--- src/rtl/draw_sequencer_pkg.sv ---
// Shared types and default geometry for the draw sequencer.
package draw_sequencer_pkg;

  localparam int unsigned DEF_X_W      = 8;
  localparam int unsigned DEF_Y_W      = 7;
  localparam int unsigned DEF_COLOUR_W = 3;
  localparam int unsigned DEF_SCREEN_W = 160;
  localparam int unsigned DEF_SCREEN_H = 120;

  typedef enum logic [1:0] {
    ST_IDLE  = 2'd0,
    ST_PAINT = 2'd1,
    ST_DONE  = 2'd2
  } state_t;

endpackage

--- src/rtl/draw_sequencer_xy.sv ---
// Nested column/row counter: column runs fastest, row steps when a column wraps.
module xy_counter
  import draw_sequencer_pkg::*;
#(
  parameter int unsigned X_W = DEF_X_W,
  parameter int unsigned Y_W = DEF_Y_W
) (
  input  logic           clk,
  input  logic           rst_n,
  input  logic           load,
  input  logic           en,
  input  logic [X_W-1:0] w,
  input  logic [Y_W-1:0] h,
  output logic [X_W-1:0] xc,
  output logic [Y_W-1:0] yc,
  output logic           last
);

  logic [X_W-1:0] w_q;
  logic [Y_W-1:0] h_q;
  logic [X_W:0]   xc_inc;
  logic [Y_W:0]   yc_inc;
  logic           col_last;
  logic           row_last;

  // Compare count+1 against the size so w-1 never needs a subtraction.
  assign xc_inc   = {1'b0, xc} + (X_W+1)'(1);
  assign yc_inc   = {1'b0, yc} + (Y_W+1)'(1);
  assign col_last = (xc_inc == {1'b0, w_q});
  assign row_last = (yc_inc == {1'b0, h_q});
  assign last     = col_last & row_last;

  // Size latch and raster counters.
  always_ff @(posedge clk or negedge rst_n) begin
    if (!rst_n) begin
      xc  <= '0;
      yc  <= '0;
      w_q <= '0;
      h_q <= '0;
    end else if (load) begin
      xc  <= '0;
      yc  <= '0;
      w_q <= w;
      h_q <= h;
    end else if (en) begin
      if (col_last) begin
        xc <= '0;
        yc <= yc_inc[Y_W-1:0];
      end else begin
        xc <= xc_inc[X_W-1:0];
      end
    end
  end

endmodule

--- src/rtl/draw_sequencer.sv ---
// Two-requester fill/rectangle sequencer emitting one clipped pixel per accepted step.
module draw_sequencer
  import draw_sequencer_pkg::*;
#(
  parameter int unsigned X_W      = DEF_X_W,
  parameter int unsigned Y_W      = DEF_Y_W,
  parameter int unsigned COLOUR_W = DEF_COLOUR_W,
  parameter int unsigned SCREEN_W = DEF_SCREEN_W,
  parameter int unsigned SCREEN_H = DEF_SCREEN_H
) (
  input  logic                clk,
  input  logic                reset,
  input  logic                clr_req,
  input  logic [COLOUR_W-1:0] clr_colour,
  input  logic                rect_req,
  input  logic [X_W-1:0]      rect_x,
  input  logic [Y_W-1:0]      rect_y,
  input  logic [X_W-1:0]      rect_w,
  input  logic [Y_W-1:0]      rect_h,
  input  logic [COLOUR_W-1:0] rect_colour,
  input  logic                plot_ready,
  output logic [1:0]          ack,
  output logic                plot,
  output logic [X_W-1:0]      x_out,
  output logic [Y_W-1:0]      y_out,
  output logic [COLOUR_W-1:0] colour_out,
  output logic                busy,
  output logic                done
);

  state_t              state, state_nxt;
  logic [X_W-1:0]      x0;
  logic [Y_W-1:0]      y0;
  logic [COLOUR_W-1:0] col_q;
  logic [X_W-1:0]      sel_x, sel_w;
  logic [Y_W-1:0]      sel_y, sel_h;
  logic [COLOUR_W-1:0] sel_col;
  logic                load, en, last;
  logic [X_W-1:0]      xc;
  logic [Y_W-1:0]      yc;
  logic [X_W:0]        sum_x;
  logic [Y_W:0]        sum_y;
  logic                clipped, painting;

  xy_counter #(.X_W(X_W), .Y_W(Y_W)) u_xy (
    .clk  (clk),
    .rst_n(reset),
    .load (load),
    .en   (en),
    .w    (sel_w),
    .h    (sel_h),
    .xc   (xc),
    .yc   (yc),
    .last (last)
  );

  // Operand select: a clear overrides the rectangle and covers the whole screen.
  always_comb begin
    sel_x   = rect_x;
    sel_y   = rect_y;
    sel_w   = rect_w;
    sel_h   = rect_h;
    sel_col = rect_colour;
    if (clr_req) begin
      sel_x   = '0;
      sel_y   = '0;
      sel_w   = X_W'(SCREEN_W);
      sel_h   = Y_W'(SCREEN_H);
      sel_col = clr_colour;
    end
  end

  // State register.
  always_ff @(posedge clk or negedge reset) begin
    if (!reset) state <= ST_IDLE;
    else        state <= state_nxt;
  end

  // Next-state, grant and counter control.
  always_comb begin
    state_nxt = state;
    ack       = '0;
    load      = 1'b0;
    en        = 1'b0;
    done      = 1'b0;
    unique case (state)
      ST_IDLE: begin
        // Grant is combinational, so it is masked while reset is held.
        if (reset && (clr_req || rect_req)) begin
          ack       = clr_req ? 2'b01 : 2'b10;
          load      = 1'b1;
          state_nxt = ((sel_w == '0) || (sel_h == '0)) ? ST_DONE : ST_PAINT;
        end
      end
      ST_PAINT: begin
        en = plot_ready;
        if (plot_ready && last) state_nxt = ST_DONE;
      end
      ST_DONE: begin
        done      = 1'b1;
        state_nxt = ST_IDLE;
      end
      default: state_nxt = ST_IDLE;
    endcase
  end

  // Origin and colour latch.
  always_ff @(posedge clk or negedge reset) begin
    if (!reset) begin
      x0    <= '0;
      y0    <= '0;
      col_q <= '0;
    end else if (load) begin
      x0    <= sel_x;
      y0    <= sel_y;
      col_q <= sel_col;
    end
  end

  assign sum_x      = {1'b0, x0} + {1'b0, xc};
  assign sum_y      = {1'b0, y0} + {1'b0, yc};
  assign clipped    = (sum_x >= (X_W+1)'(SCREEN_W)) || (sum_y >= (Y_W+1)'(SCREEN_H));
  assign painting   = (state == ST_PAINT);
  assign plot       = painting && !clipped && plot_ready;
  assign x_out      = painting ? sum_x[X_W-1:0] : '0;
  assign y_out      = painting ? sum_y[Y_W-1:0] : '0;
  assign colour_out = painting ? col_q : '0;
  assign busy       = (state != ST_IDLE);

endmodule

--- config.mk ---
export PLATFORM = asap7
export DESIGN_NAME = draw_sequencer
export DESIGN_NICKNAME = d
export VERILOG_FILES = /design/src/rtl/draw_sequencer_pkg.sv /design/src/rtl/draw_sequencer_xy.sv /design/src/rtl/draw_sequencer.sv
export SDC_FILE = /design/constraint.sdc
export NUM_CORES = 1
export LEC_CHECK = 0
export BUFFER_PORTS_ARGS = -buffer_cell BUFx2_ASAP7_75t_R
export CAP_MARGIN = 20
export CORE_UTILIZATION = 50
export CORNER = TC
export CTS_BUF_LIST = BUFx16f_ASAP7_75t_R
export DETAILED_ROUTE_END_ITERATION = 16
export MAX_ROUTING_LAYER = M5
export PLACE_DENSITY_LB_ADDON = 0.05
export SLEW_MARGIN = 20
export SYNTH_ARGS = -nofsm -noshare
export SYNTH_HDL_FRONTEND = slang
export SYNTH_HIERARCHICAL = 1
export SYNTH_MINIMUM_KEEP_SIZE = 0
export SYNTH_SLANG_ARGS = --single-unit
--- constraint.sdc ---
# times in ps, capacitances in fF
create_clock -name clk -period 360 [get_ports clk]
set_input_delay 36 -clock clk [delete_from_list [all_inputs] [get_ports clk]]
set_output_delay 36 -clock clk [all_outputs]
set_load 5 [all_outputs]
# Word level (Yosys, flattened, before mapping)
# Cells that the tools add are included.
# word_totals
reg_bits	50
inputBits	41
output_inout_bits	23
word_cells	62
# op_classes
n_addsub	4
magnitude_cmp	2
n_eq_ne	6
muxes	25
bitwise_logic	1
reduce_logical	16
# op_table
cell	count
$mux W8	6
$mux W7	6
$mux W2	6
$add A8 B1 Y9 const B	1
$add A8 B8 Y9	1
$eq A9 B8 Y1	1
$ge A9 B8 Y1 const B	1
$add A7 B1 Y8 const B	1
$add A7 B7 Y8	1
$eq A8 B7 Y1	1
$ge A8 B7 Y1 const B	1
$logic_not A8 Y1	1
$logic_not A7 Y1	1
$mux W3	2
$reduce_bool A2 Y1	3
$logic_and A1 B1 Y1	4
$mux W1	4
$pmux W2 S2	1
$reduce_and A2 Y1	2
$logic_or A1 B1 Y1	3
$eq A2 B1 Y1 const B	1
$eq A2 B2 Y1 const B	1
$logic_not A2 Y1	1
$ne A2 B1 Y1 const B	1
other kinds (3)	3

# Logic depth before layout (Yosys ltp)
# Gate-level depths: netlist (run 1).
# logic_depth
depth_word	6
depth_mapped	11
ltp_nobuf	10

# Cells and area by module
# Netlist (run 1), hierarchy kept.
# modules_own_cells
module	instances	cells_per_inst	area_per_inst_um2	seq_area_each_um2
xy_counter	1	243	31.653	11.372
draw_sequencer	1	230	28.606	7.582

# Worst setup path after synthesis (run 1)
# No wires, ideal clock.
# synth_timing
kind	register -> register
startpoint	reg u_xy.xc[4]
endpoint	reg state[1]
setup_ps	22.2
t_arrival_ps	385.6
t_required_ps	337.8
path_slack_ps	-47.8
path_stages_with_launch	11
n_path_buf	3
synth_period_minus_slack_ps	407.8
cell_sequence	DFFASRHQNx1 BUFx6f OR5x1 OR2x2 BUFx3 XOR2x2 AND5x1 BUFx2 AND2x2 AND5x1 AO32x1
# synth_between
elab_chain_cells	6
# synth_lines
item	line_no	rtl
from (decl)	draw_sequencer_xy.sv:14	output logic [X_W-1:0] xc,
from (signal assigned)	draw_sequencer_xy.sv:50	xc <= xc_inc[X_W-1:0];
$add A8 B1 Y9	draw_sequencer_xy.sv:27	assign xc_inc = {1'b0, xc} + (X_W+1)'(1);
$eq A9 B8 Y1	draw_sequencer_xy.sv:29	assign col_last = (xc_inc == {1'b0, w_q});
$and A1 B1 Y1	draw_sequencer_xy.sv:31	assign last = col_last & row_last;
named net last	draw_sequencer.sv:38	logic load, en, last;
$logic_and A1 B1 Y1	draw_sequencer.sv:97	if (plot_ready && last) state_nxt = ST_DONE;
$ne A2 B1 Y1 (no line)	-	
$reduce_and A2 Y1 (no line)	-	
to (signal assigned)	draw_sequencer.sv:76	else state <= state_nxt;
to (decl)	draw_sequencer.sv:31	state_t state, state_nxt;
# The timed path passes the listed nets, and every way through them passes these cells.
# A chain may end at the register's enable or synchronous reset.

# Final worst setup path (run 1)
# layout_timing
startpoint	reg u_xy.yc[0]
endpoint	out plot
# layout_between
elab_chain_cells	6
# layout_lines
item	line_no	rtl
from (decl)	draw_sequencer_xy.sv:15	output logic [Y_W-1:0] yc,
from (signal assigned)	draw_sequencer_xy.sv:48	yc <= yc_inc[Y_W-1:0];
$add A7 B7 Y8	draw_sequencer.sv:121	assign sum_y = {1'b0, y0} + {1'b0, yc};
$ge A8 B7 Y1	draw_sequencer.sv:122	assign clipped = (sum_x >= (X_W+1)'(SCREEN_W)) || (sum_y >= (Y_W+1)'(SCREEN_H));
$logic_or A1 B1 Y1	draw_sequencer.sv:122	
$logic_not A1 Y1	draw_sequencer.sv:124	assign plot = painting && !clipped && plot_ready;
$logic_and A1 B1 Y1 (2 in series)	draw_sequencer.sv:124	
to (decl)	draw_sequencer.sv:23	output logic plot,
# Every way passes these cells.

==> results of run 1 <==
-- Yosys cell counts --
cell type	n	area share
BUFx3	3	0.0044
OA211x2	10	0.019
FAx1	2	0.0068
MAJx2	8	0.017
INVx2	3	0.0029
BUFx2	22	0.027
OR5x1	7	0.014
AOI211x1	2	0.0058
DFFASRHQNx1	50	0.31
AO22x1	7	0.015
NAND3x1	1	0.0027
AND5x1	9	0.017
OA221x2	1	0.0039
OR4x1	14	0.024
AND3x1	27	0.039
OR2x2	15	0.022
AO221x1	5	0.012
AO32x1	3	0.0058
TIEHIx1	2	0.0015
AND2x2	43	0.062
NAND2x1	17	0.025
XNOR2x1	2	0.0058
INVx3	1	0.0012
NOR3x1	2	0.0053
AND3x2	1	0.0017
AND4x1	4	0.0068
XOR2x2	10	0.027
INVx1	51	0.037
OA21x2	11	0.019
OAI21x1	4	0.0077
OA22x2	1	0.0024
AO31x2	1	0.0039
OR3x1	14	0.020
NOR2x1	37	0.054
AOI21x1	6	0.012
BUFx6f	3	0.0073
AO21x1	42	0.061
XNOR2x2	29	0.077
AOI221x1	3	0.010
-- layout make-up --
class | count | area, µm²
fill | 641 | 40.5
multi-input combinational | 339 | 38.3
sequential | 50 | 19.0
timing repair buffer | 132 | 11.2
inverter | 55 | 2.60
tap | 80 | 2.33
tie | 50 | 2.19
clock buffer | 5 | 1.60
clock inverter | 3 | 0.204
-- worst min-delay path, stage by stage --
cell    delay, ps
BUFx2          15
AND3x1         14
AO21x1         17
-- sequential cells by signal, indices dropped and copies added, names as in the netlist --
register / flops
x0: 8
u_xy/xc: 8
col_q: 3
state: 2
y0: 7
u_xy/yc: 7
u_xy/w_q: 8
u_xy/h_q: 7
-- metal layers --
metal / part of all wire / vias up / global-route usage
M1: - / 1878 / -
M2: 0.37 / 2715 / 0.220
M3: 0.53 / 251 / 0.221
M4: 0.061 / 52 / 0.0187
M5: 0.032 / 0 / 0.0257
M6: 0 / 0 / -
M7: 0 / - / -
-- cells by family after synthesis --
kind of cell	count (synthesis)	synth area share
DFF	50	0.315
xor gates and xnor gates	41	0.110
AOI/OAI and AO/OA	96	0.178
other	2	0.00145
adders and majority gates	10	0.0242
and+or+nand+nor	191	0.293
buffers and inverters	83	0.0794
-- timing repair --
item                       CTS  global route
pin swaps                   28            17
setup endpoints to repair   17            18
setup buffers               10             5
gates resized for setup     22            14
cloned                       1             0
-- per-stage QoR --
stage	std cells	setup slack (ps)	power [W]	hold WS, ps	area, µm²
3_5_place_dp	694	-15.5	0.00106	60.0	72.7
4_1_cts	712	-56.3	0.00126	24.7	76.8
5_1_grt	714	-66.7	0.00131	25.8	77.3
6_report	714	-56.8	0.00127	26.5	77.3
3_3_place_gp	694	-11.5	0.00105	59.6	72.7
2_1_floorplan	521	-15.2	0.000889	14.8	63.0
-- power by group through the flow --
| stage | combinational, W | sequential, W | clock (W) |
|---|---|---|---|
| floorplan | 0.000618 | 0.000270 | 0 |
| global placement | 0.000774 | 0.000276 | 0 |
| detailed placement | 0.000779 | 0.000277 | 0 |
| CTS | 0.000814 | 0.000275 | 0.000167 |
| global route | 0.000860 | 0.000279 | 0.000171 |
| finish | 0.000829 | 0.000274 | 0.000166 |
-- worst max-delay path by stage --
stage | from | cells past startpoint | end | slack, ps
global route | u_xy/yc[0] | 11 | plot | -67
floorplan | u_xy/xc[2] | 10 | state[1] | -15
finish | u_xy/yc[0] | 11 | plot | -57
detailed placement | u_xy/yc[0] | 11 | plot | -15
global placement | u_xy/yc[0] | 11 | plot | -11
CTS | u_xy/yc[0] | 11 | plot | -56
==> results.py, run 1 <==
metrics = {
    "final_layout": {
        "mostFrequentLayoutCell": "BUFx3",
        "drive_gt1_frac": 0.464,
        "area_delta_synth_final_pct": 28.3,
        "final_core_util": 0.656,
        "layout_common_cells": "BUFx3, BUFx2, DFFASRHQNx1, TIEHIx1, INVx1",
        "fin_nets": 676,
        "num_antenna_cells": 0,
    },
    "power_and_ir_drop": {
        "p_sw_w": 0.000516,
        "worst_ir_drop_vdd_uv": 8440,
        "power_density_nw_per_um2": 16400,
        "p_int_w": 0.000754,
        "swShare": 0.406,
        "p_leak_nw": 64.5,
        "p_comb_frac": 0.653,
        "power_frac_seq": 0.216,
        "power_frac_clock": 0.131,
    },
    "run_status": {
        "status": "finished with violations",
        "violations": "setup timing",
    },
    "critical_path": {
        "crit_required_ps": 324,
        "start_kind": "register",
        "critical_path_arrival_ps": 381,
        "r2r-start": "u_xy/xc[0]",
        "critPathTopFamily": "compound AO/OA/AOI/OAI gates",
        "critical_path_class": "register to output port",
        "reg2reg_slack_ps": -0.9,
        "rr_endpoint": "u_xy/yc[1]",
        "cpPeakStageDelay_ps": 66,
        "slowest_stage": "DFFASRHQNx1",
        "cp-end-kind": "output port",
        "worstPathMaxFanout": 2,
        "crit_path_cell_trace": "INVx3 -> AND2x4 -> FAx1 -> INVx1 -> MAJx2 -> AO221x1 -> OA211x2 -> XOR2x2 -> NAND3x1 -> OA221x2 -> BUFx6f",
        "cp_num_buf_inv": 3,
        "reg2reg_depth": 8,
    },
    "detailed_routing": {
        "dr_wl_m4_um": 83,
        "vias": 4896,
        "wirelength_um": 1360,
        "wl_m3_um": 722,
        "wl_m2_um": 508,
        "antenna_left": 0,
        "drt-wirelength-per-cell_um": 1.90,
        "drtIter0Drc": 86,
        "route.detailed.drc": 0,
        "dr.pass1.iters": 4,
        "via_per_inst": 6.86,
    },
    "synth": {
        "ys_seq_area_frac": 0.315,
        "syn_area_um2": 60.3,
        "ys_ff_latch": 50,
        "yosys.cell_types.count": 39,
        "yosysWarnings": 33,
        "synthCells": 473,
        "avgSynthCellArea_um2": 0.127,
    },
    "hold_path": {
        "holdPathEnd": "y0[4]",
        "hold_depth": 3,
        "min_path_type": "primary input to register",
        "worstHoldStart": "rect_y[4]",
    },
    "placement": {
        "dp_hpwl_um": 1020,
        "portBuffers": 63,
        "routabilityCongestion": 0.583,
    },
    "cts": {
        "clk_transition_reported_paths_ps": 14,
        "clkLatencyLatePin_ps": 41,
        "clock_path_buffers": 2,
        "postCtsHoldBufs": 0,
        "cts-htree-levels": 2,
        "numCtsBuffers": 5,
        "cts_tree": "built",
        "cts-root-buf": "BUFx16f",
        "cts.sinks": 50,
    },
    "sta": {
        "relSlewSlack": 0.503,
        "final.min_clock_period_ps": 417,
        "setup_viol": 6,
        "fmax_ghz": 2.40,
        "fin_tns_setup_ps": -154,
        "period_share": 1.16,
        "hold_viol": 0,
        "rsz0062_at_grt": "true",
        "report.final.slew_viol_count": 0,
        "fin_worst_skew_ps": 2.89,
        "worstMarginPinSlew_ps": 159,
        "layout_setup_ws_ps": -56.8,
    },
    "floorplan": {
        "die_area_um2": 168,
        "start_util": 0.512,
        "die_w_um": 13.0,
        "die_y_um": 13.0,
        "core_um2": 118,
        "io_pins": 64,
        "rows": 40,
    },
    "global_route": {
        "grt_max_degree": 51,
        "grt_pass1_wl_um": 2180,
        "overflow": 0,
        "grt_pass1_vias": 4545,
        "grt.total_usage": 0.131,
    },
    "job": {
        "max_cap_violations": 0,
    },
}
Note: power is estimated with default switching activity, not from simulation.
==> run 2, diff against run 1 <==
==> constraint.sdc (replaced) <==
# times in ps, capacitances in fF
create_clock -name clk -period 490 [get_ports clk]
set_input_delay 49 -clock clk [delete_from_list [all_inputs] [get_ports clk]]
set_output_delay 49 -clock clk [all_outputs]
set_load 5 [all_outputs]
==> results.py, run 2 (synthesis results as in run 1) <==
metrics = {
    "run_status": {
        "status": "finished clean",
    },
    "placement": {
        "dp_hpwl_um": 943,
        "place_ws_ps": 70.1,
        "routabilityCongestion": 0.590,
        "portBuffers": 63,
        "detailed_place.area_um2": 68.0,
    },
    "critical_path": {
        "cpPeakStageDelay_ps": 84,
        "crit_path_frequent_cell": "INVx1",
        "reg2reg_depth": 7,
        "cp-end-kind": "output port",
        "worstPathMaxFanout": 8,
        "critical_path_arrival_ps": 421,
        "crit_required_ps": 441,
        "start_kind": "register",
        "critical_path_class": "register to output port",
        "slowest_stage": "DFFASRHQNx1",
        "crit_path_cell_trace": "INVx1 -> INVx1 -> AOI221x1 -> OA211x2 -> OR5x1 -> AND3x2 -> XNOR2x1 -> OA221x2 -> BUFx2",
    },
    "sta": {
        "fin_hold_ws_ps": 38.3,
        "rsz0062_at_grt": "false",
        "relSlewSlack": 0.464,
        "worstMarginPinSlew_ps": 171,
        "layout_setup_ws_ps": 20.4,
        "fmax_ghz": 2.13,
        "final.min_clock_period_ps": 470,
        "hold_viol": 0,
        "fin_worst_skew_ps": 3.47,
        "setup_viol": 0,
        "fin_tns_setup_ps": 0,
        "period_share": 0.958,
        "report.final.slew_viol_count": 0,
    },
    "floorplan": {
        "rows": 40,
        "die_w_um": 13.0,
        "core_um2": 118,
        "die_area_um2": 168,
        "start_util": 0.512,
        "die_y_um": 13.0,
        "io_pins": 64,
    },
    "detailed_routing": {
        "drt-wirelength-per-cell_um": 1.95,
        "drtIter0Drc": 109,
        "dr.pass1.iters": 3,
        "route.detailed.drc": 0,
        "via_per_inst": 6.88,
        "wirelength_um": 1280,
        "antenna_left": 0,
        "vias": 4508,
    },
    "cts": {
        "clk_transition_reported_paths_ps": 12,
        "clkLatencyLatePin_ps": 42,
        "cts_tree": "built",
        "cts_setup_buffers": 0,
        "ctsResizeCount": 0,
        "postCtsHoldBufs": 0,
        "cts-root-buf": "BUFx16f",
        "clock_path_buffers": 2,
        "cts.sinks": 50,
        "numCtsBuffers": 5,
        "cts-htree-levels": 2,
    },
    "power_and_ir_drop": {
        "worst_ir_drop_vdd_uv": 6460,
        "total_power_w": 0.000842,
        "power_density_nw_per_um2": 12100,
        "p_leak_nw": 52.1,
    },
    "global_route": {
        "grt_pass1_vias": 4317,
        "overflow": 0,
        "grt_pass1_wl_um": 2040,
        "grt_max_degree": 52,
        "grt.total_usage": 0.124,
    },
    "final_layout": {
        "area_delta_synth_final_pct": 15.8,
        "num_antenna_cells": 0,
        "nFillCells": 687,
        "top_regs": "u_xy/w_q (8), u_xy/xc (8), x0 (8)",
        "layout_common_cells": "BUFx2, INVx1, DFFASRHQNx1, TIEHIx1, AND2x2",
        "design_area_um2": 69.8,
        "mostFrequentLayoutCell": "BUFx2",
        "fin_nets": 617,
        "drive_gt1_frac": 0.376,
    },
    "hold_path": {
        "hold_depth": 2,
        "min_path_type": "primary input to register",
    },
    "job": {
        "max_cap_violations": 0,
    },
}
-- run 2: cell types whose count changed in the layout (fill, tap and decap cells not counted), sizes merged --
cell  change
BUF      -58
OR5       -1
-- run 2: cell type report --
type | count | area, µm² | area share
clock buffers | 5 | 1.60 | 0.0230
clock inverters | 3 | 0.204 | 0.00293
inverters | 55 | 2.49 | 0.0357
multi-input cells | 338 | 36.4 | 0.522
flip-flops and latches | 50 | 19.0 | 0.272
well taps | 80 | 2.33 | 0.0334
tie cells | 50 | 2.19 | 0.0313
repair buffers | 74 | 5.55 | 0.0796
-- run 2: per-stage QoR --
step           utilization  std cells
6_report             0.592        655
5_1_grt              0.592        655
4_1_cts              0.592        655
3_5_place_dp         0.577        647
3_3_place_gp         0.577        647
2_1_floorplan            -        521
-- run 2: path summary, 6_finish.rpt --
check	from	end	slack, ps
max in group asynchronous	reset	u_xy/xc[5]	394
worst max register to register	u_xy/xc[2]	u_xy/yc[2]	94
worst min register to register	col_q[2]	col_q[2]	59
min in group asynchronous	reset	col_q[2]	48
worst min-delay path	plot_ready	state[1]	38
worst max-delay path	u_xy/xc[4]	plot	20
-- run 2: worst max-delay path, delay by kind of cell, from the launching register on --
| kind | cells | cell delay [ps] |
|---|---|---|
| AND/OR/NAND/NOR | 2 | 68 |
| flip-flops | 1 | 84 |
| AO/OA/AOI/OAI | 3 | 99 |
| XOR/XNOR | 1 | 24 |
| buffers and inverters | 3 | 101 |
-- run 2: routing by layer --
layer | vias up | GRT usage | wire [µm]
M7 | - | - | 0
M1 | 1758 | - | -
M2 | 2486 | 0.204 | 483
M5 | 0 | 0.0324 | 51
M4 | 51 | 0.0196 | 74
M6 | 0 | - | 0
M3 | 213 | 0.204 | 666
-- run 2: report_power, final --
group | total [W] | internal (W) | switching (W)
logic | 0.000511 | 0.000253 | 0.000258
registers | 0.000209 | 0.000164 | 0.0000445
clock network | 0.000122 | 0.0000728 | 0.0000493
total | 0.000842 | 0.000490 | 0.000352
==> run 3, diff against run 2 <==
--- a/config.mk
+++ b/config.mk
@@ -13,6 +13,7 @@
 export DETAILED_ROUTE_END_ITERATION = 16
 export MAX_ROUTING_LAYER = M5
 export PLACE_DENSITY_LB_ADDON = 0.05
+export REMOVE_ABC_BUFFERS = 1
 export SLEW_MARGIN = 20
 export SYNTH_ARGS = -nofsm -noshare
 export SYNTH_HDL_FRONTEND = slang
==> results.py, run 3 (synthesis results as in run 1) <==
metrics = {
    "floorplan": {
        "io_pins": 64,
        "die_area_um2": 168,
        "core_um2": 118,
        "die_w_um": 13.0,
        "rows": 40,
        "die_y_um": 13.0,
        "start_util": 0.512,
    },
    "detailed_routing": {
        "via_per_inst": 6.91,
        "drt-wirelength-per-cell_um": 1.99,
        "vias": 4527,
        "drtIter0Drc": 142,
        "wirelength_um": 1300,
        "dr.pass1.iters": 4,
        "antenna_left": 0,
        "route.detailed.drc": 0,
    },
    "critical_path": {
        "start_kind": "register",
        "crit_required_ps": 441,
        "cp_num_buf_inv": 3,
        "critical_path_class": "register to output port",
        "slowest_stage": "DFFASRHQNx1",
        "reg2reg_slack_ps": 94,
        "crit_path_frequent_cell": "INVx1",
        "cpPeakStageDelay_ps": 85,
        "worstPathMaxFanout": 8,
        "crit_path_start": "u_xy/xc[4]",
        "critical_path_arrival_ps": 422,
        "cp-end-kind": "output port",
        "r2r-start": "u_xy/xc[2]",
        "rr_endpoint": "u_xy/yc[2]",
        "reg2reg_depth": 8,
        "critPathTopFamily": "buffers and inverters",
        "crit_path_cell_trace": "INVx1 -> INVx1 -> AOI221x1 -> OA211x2 -> OR5x1 -> AND3x2 -> XNOR2x1 -> OA221x2 -> BUFx2",
        "crit_cells": 9,
    },
    "cts": {
        "numCtsBuffers": 5,
        "cts-root-buf": "BUFx16f",
        "clk_transition_reported_paths_ps": 14,
        "cts.sinks": 50,
        "cts_setup_buffers": 0,
        "clock_path_buffers": 2,
        "postCtsHoldBufs": 0,
        "clkLatencyLatePin_ps": 41,
        "ctsResizeCount": 0,
        "cts_tree": "built",
        "cts-htree-levels": 2,
    },
    "sta": {
        "fin_hold_ws_ps": 38.5,
        "fin_worst_skew_ps": 2.39,
        "report.final.slew_viol_count": 0,
        "hold_viol": 0,
        "worstMarginPinSlew_ps": 163,
        "relSlewSlack": 0.490,
        "setup_viol": 0,
        "final.min_clock_period_ps": 471,
        "fmax_ghz": 2.12,
        "period_share": 0.962,
        "rsz0062_at_grt": "false",
    },
    "hold_path": {
        "holdPathEnd": "y0[3]",
        "hold_depth": 3,
        "min_path_type": "primary input to register",
        "worstHoldStart": "rect_y[3]",
    },
    "power_and_ir_drop": {
        "worst_ir_drop_vdd_uv": 7160,
        "power_density_nw_per_um2": 12100,
        "power_frac_seq": 0.247,
        "p_sw_w": 0.000354,
        "power_frac_clock": 0.146,
        "p_comb_frac": 0.607,
        "p_leak_nw": 52.1,
        "p_int_w": 0.000490,
        "swShare": 0.419,
    },
    "global_route": {
        "grt_max_degree": 61,
        "grt_pass1_wl_um": 2090,
        "grt.total_usage": 0.127,
        "grt_pass1_vias": 4384,
        "overflow": 0,
    },
    "final_layout": {
        "layout_common_cells": "BUFx2, INVx1, DFFASRHQNx1, TIEHIx1, AND2x2",
        "design_area_um2": 69.8,
        "final_core_util": 0.592,
        "area_delta_synth_final_pct": 15.8,
        "final_cell_count_no_fill": 655,
        "fin_nets": 617,
        "drive_gt1_frac": 0.377,
        "num_antenna_cells": 0,
        "mostFrequentLayoutCell": "BUFx2",
        "top_regs": "u_xy/w_q (8), u_xy/xc (8), x0 (8)",
    },
    "run_status": {
        "status": "finished clean",
    },
    "placement": {
        "dp_hpwl_um": 952,
        "routabilityCongestion": 0.571,
        "portBuffers": 63,
        "dp.cells": 647,
        "detailed_place.area_um2": 68.0,
    },
    "job": {
        "max_cap_violations": 0,
    },
}
## run 3: changes by cell type in the layout (fill, tap and decap cells not counted)
| cell | change |
|---|---|
| INVx1 | -1 |
| INVx2 | +1 |
| INVx4 | +1 |
| INVx5 | -1 |
## run 3: final cells by class
class	count	area, µm²
timing repair buffer	74	5.55
tie	50	2.19
tap	80	2.33
multi-input combinational	338	36.4
sequential	50	19.0
inverter	55	2.49
fill	697	48.0
clock buffer	5	1.60
clock inverter	3	0.204
## run 3: worst max path at each step
stage,endpoint
floorplan,u_xy/yc[1]
global placement,plot
detailed placement,plot
CTS,plot
global route,plot
finish,plot
## run 3: per-layer routing
layer,wire length [µm],share of wire,track usage
M4,75,0.058,0.0199
M3,683,0.52,0.212
M7,0,0,-
M5,46,0.035,0.0289
M6,0,0,-
M2,496,0.38,0.211
## run 3: worst min-delay path, cell delays in order
cell and delay (ps):
BUFx2 15, AND3x1 14, AO21x1 17
## run 3: metrics by stage
stage                     setup TNS, ps  setup slack (ps)  total power (W)
after floorplan                    -972             -99.9         0.000630
after detailed placement              0              66.8         0.000722
after CTS                             0              18.8         0.000846
after global routing                  0              5.03         0.000875
after global placement                0              74.4         0.000718
final                                 0              18.6         0.000844
## run 3: power groups by stage
stage	Combinational, W	Sequential [W]	Clock [W]
finish	0.000512	0.000209	0.000123
global route	0.000534	0.000212	0.000128
CTS	0.000513	0.000209	0.000124
detailed placement	0.000511	0.000211	0
global placement	0.000508	0.000210	0
floorplan	0.000418	0.000212	0
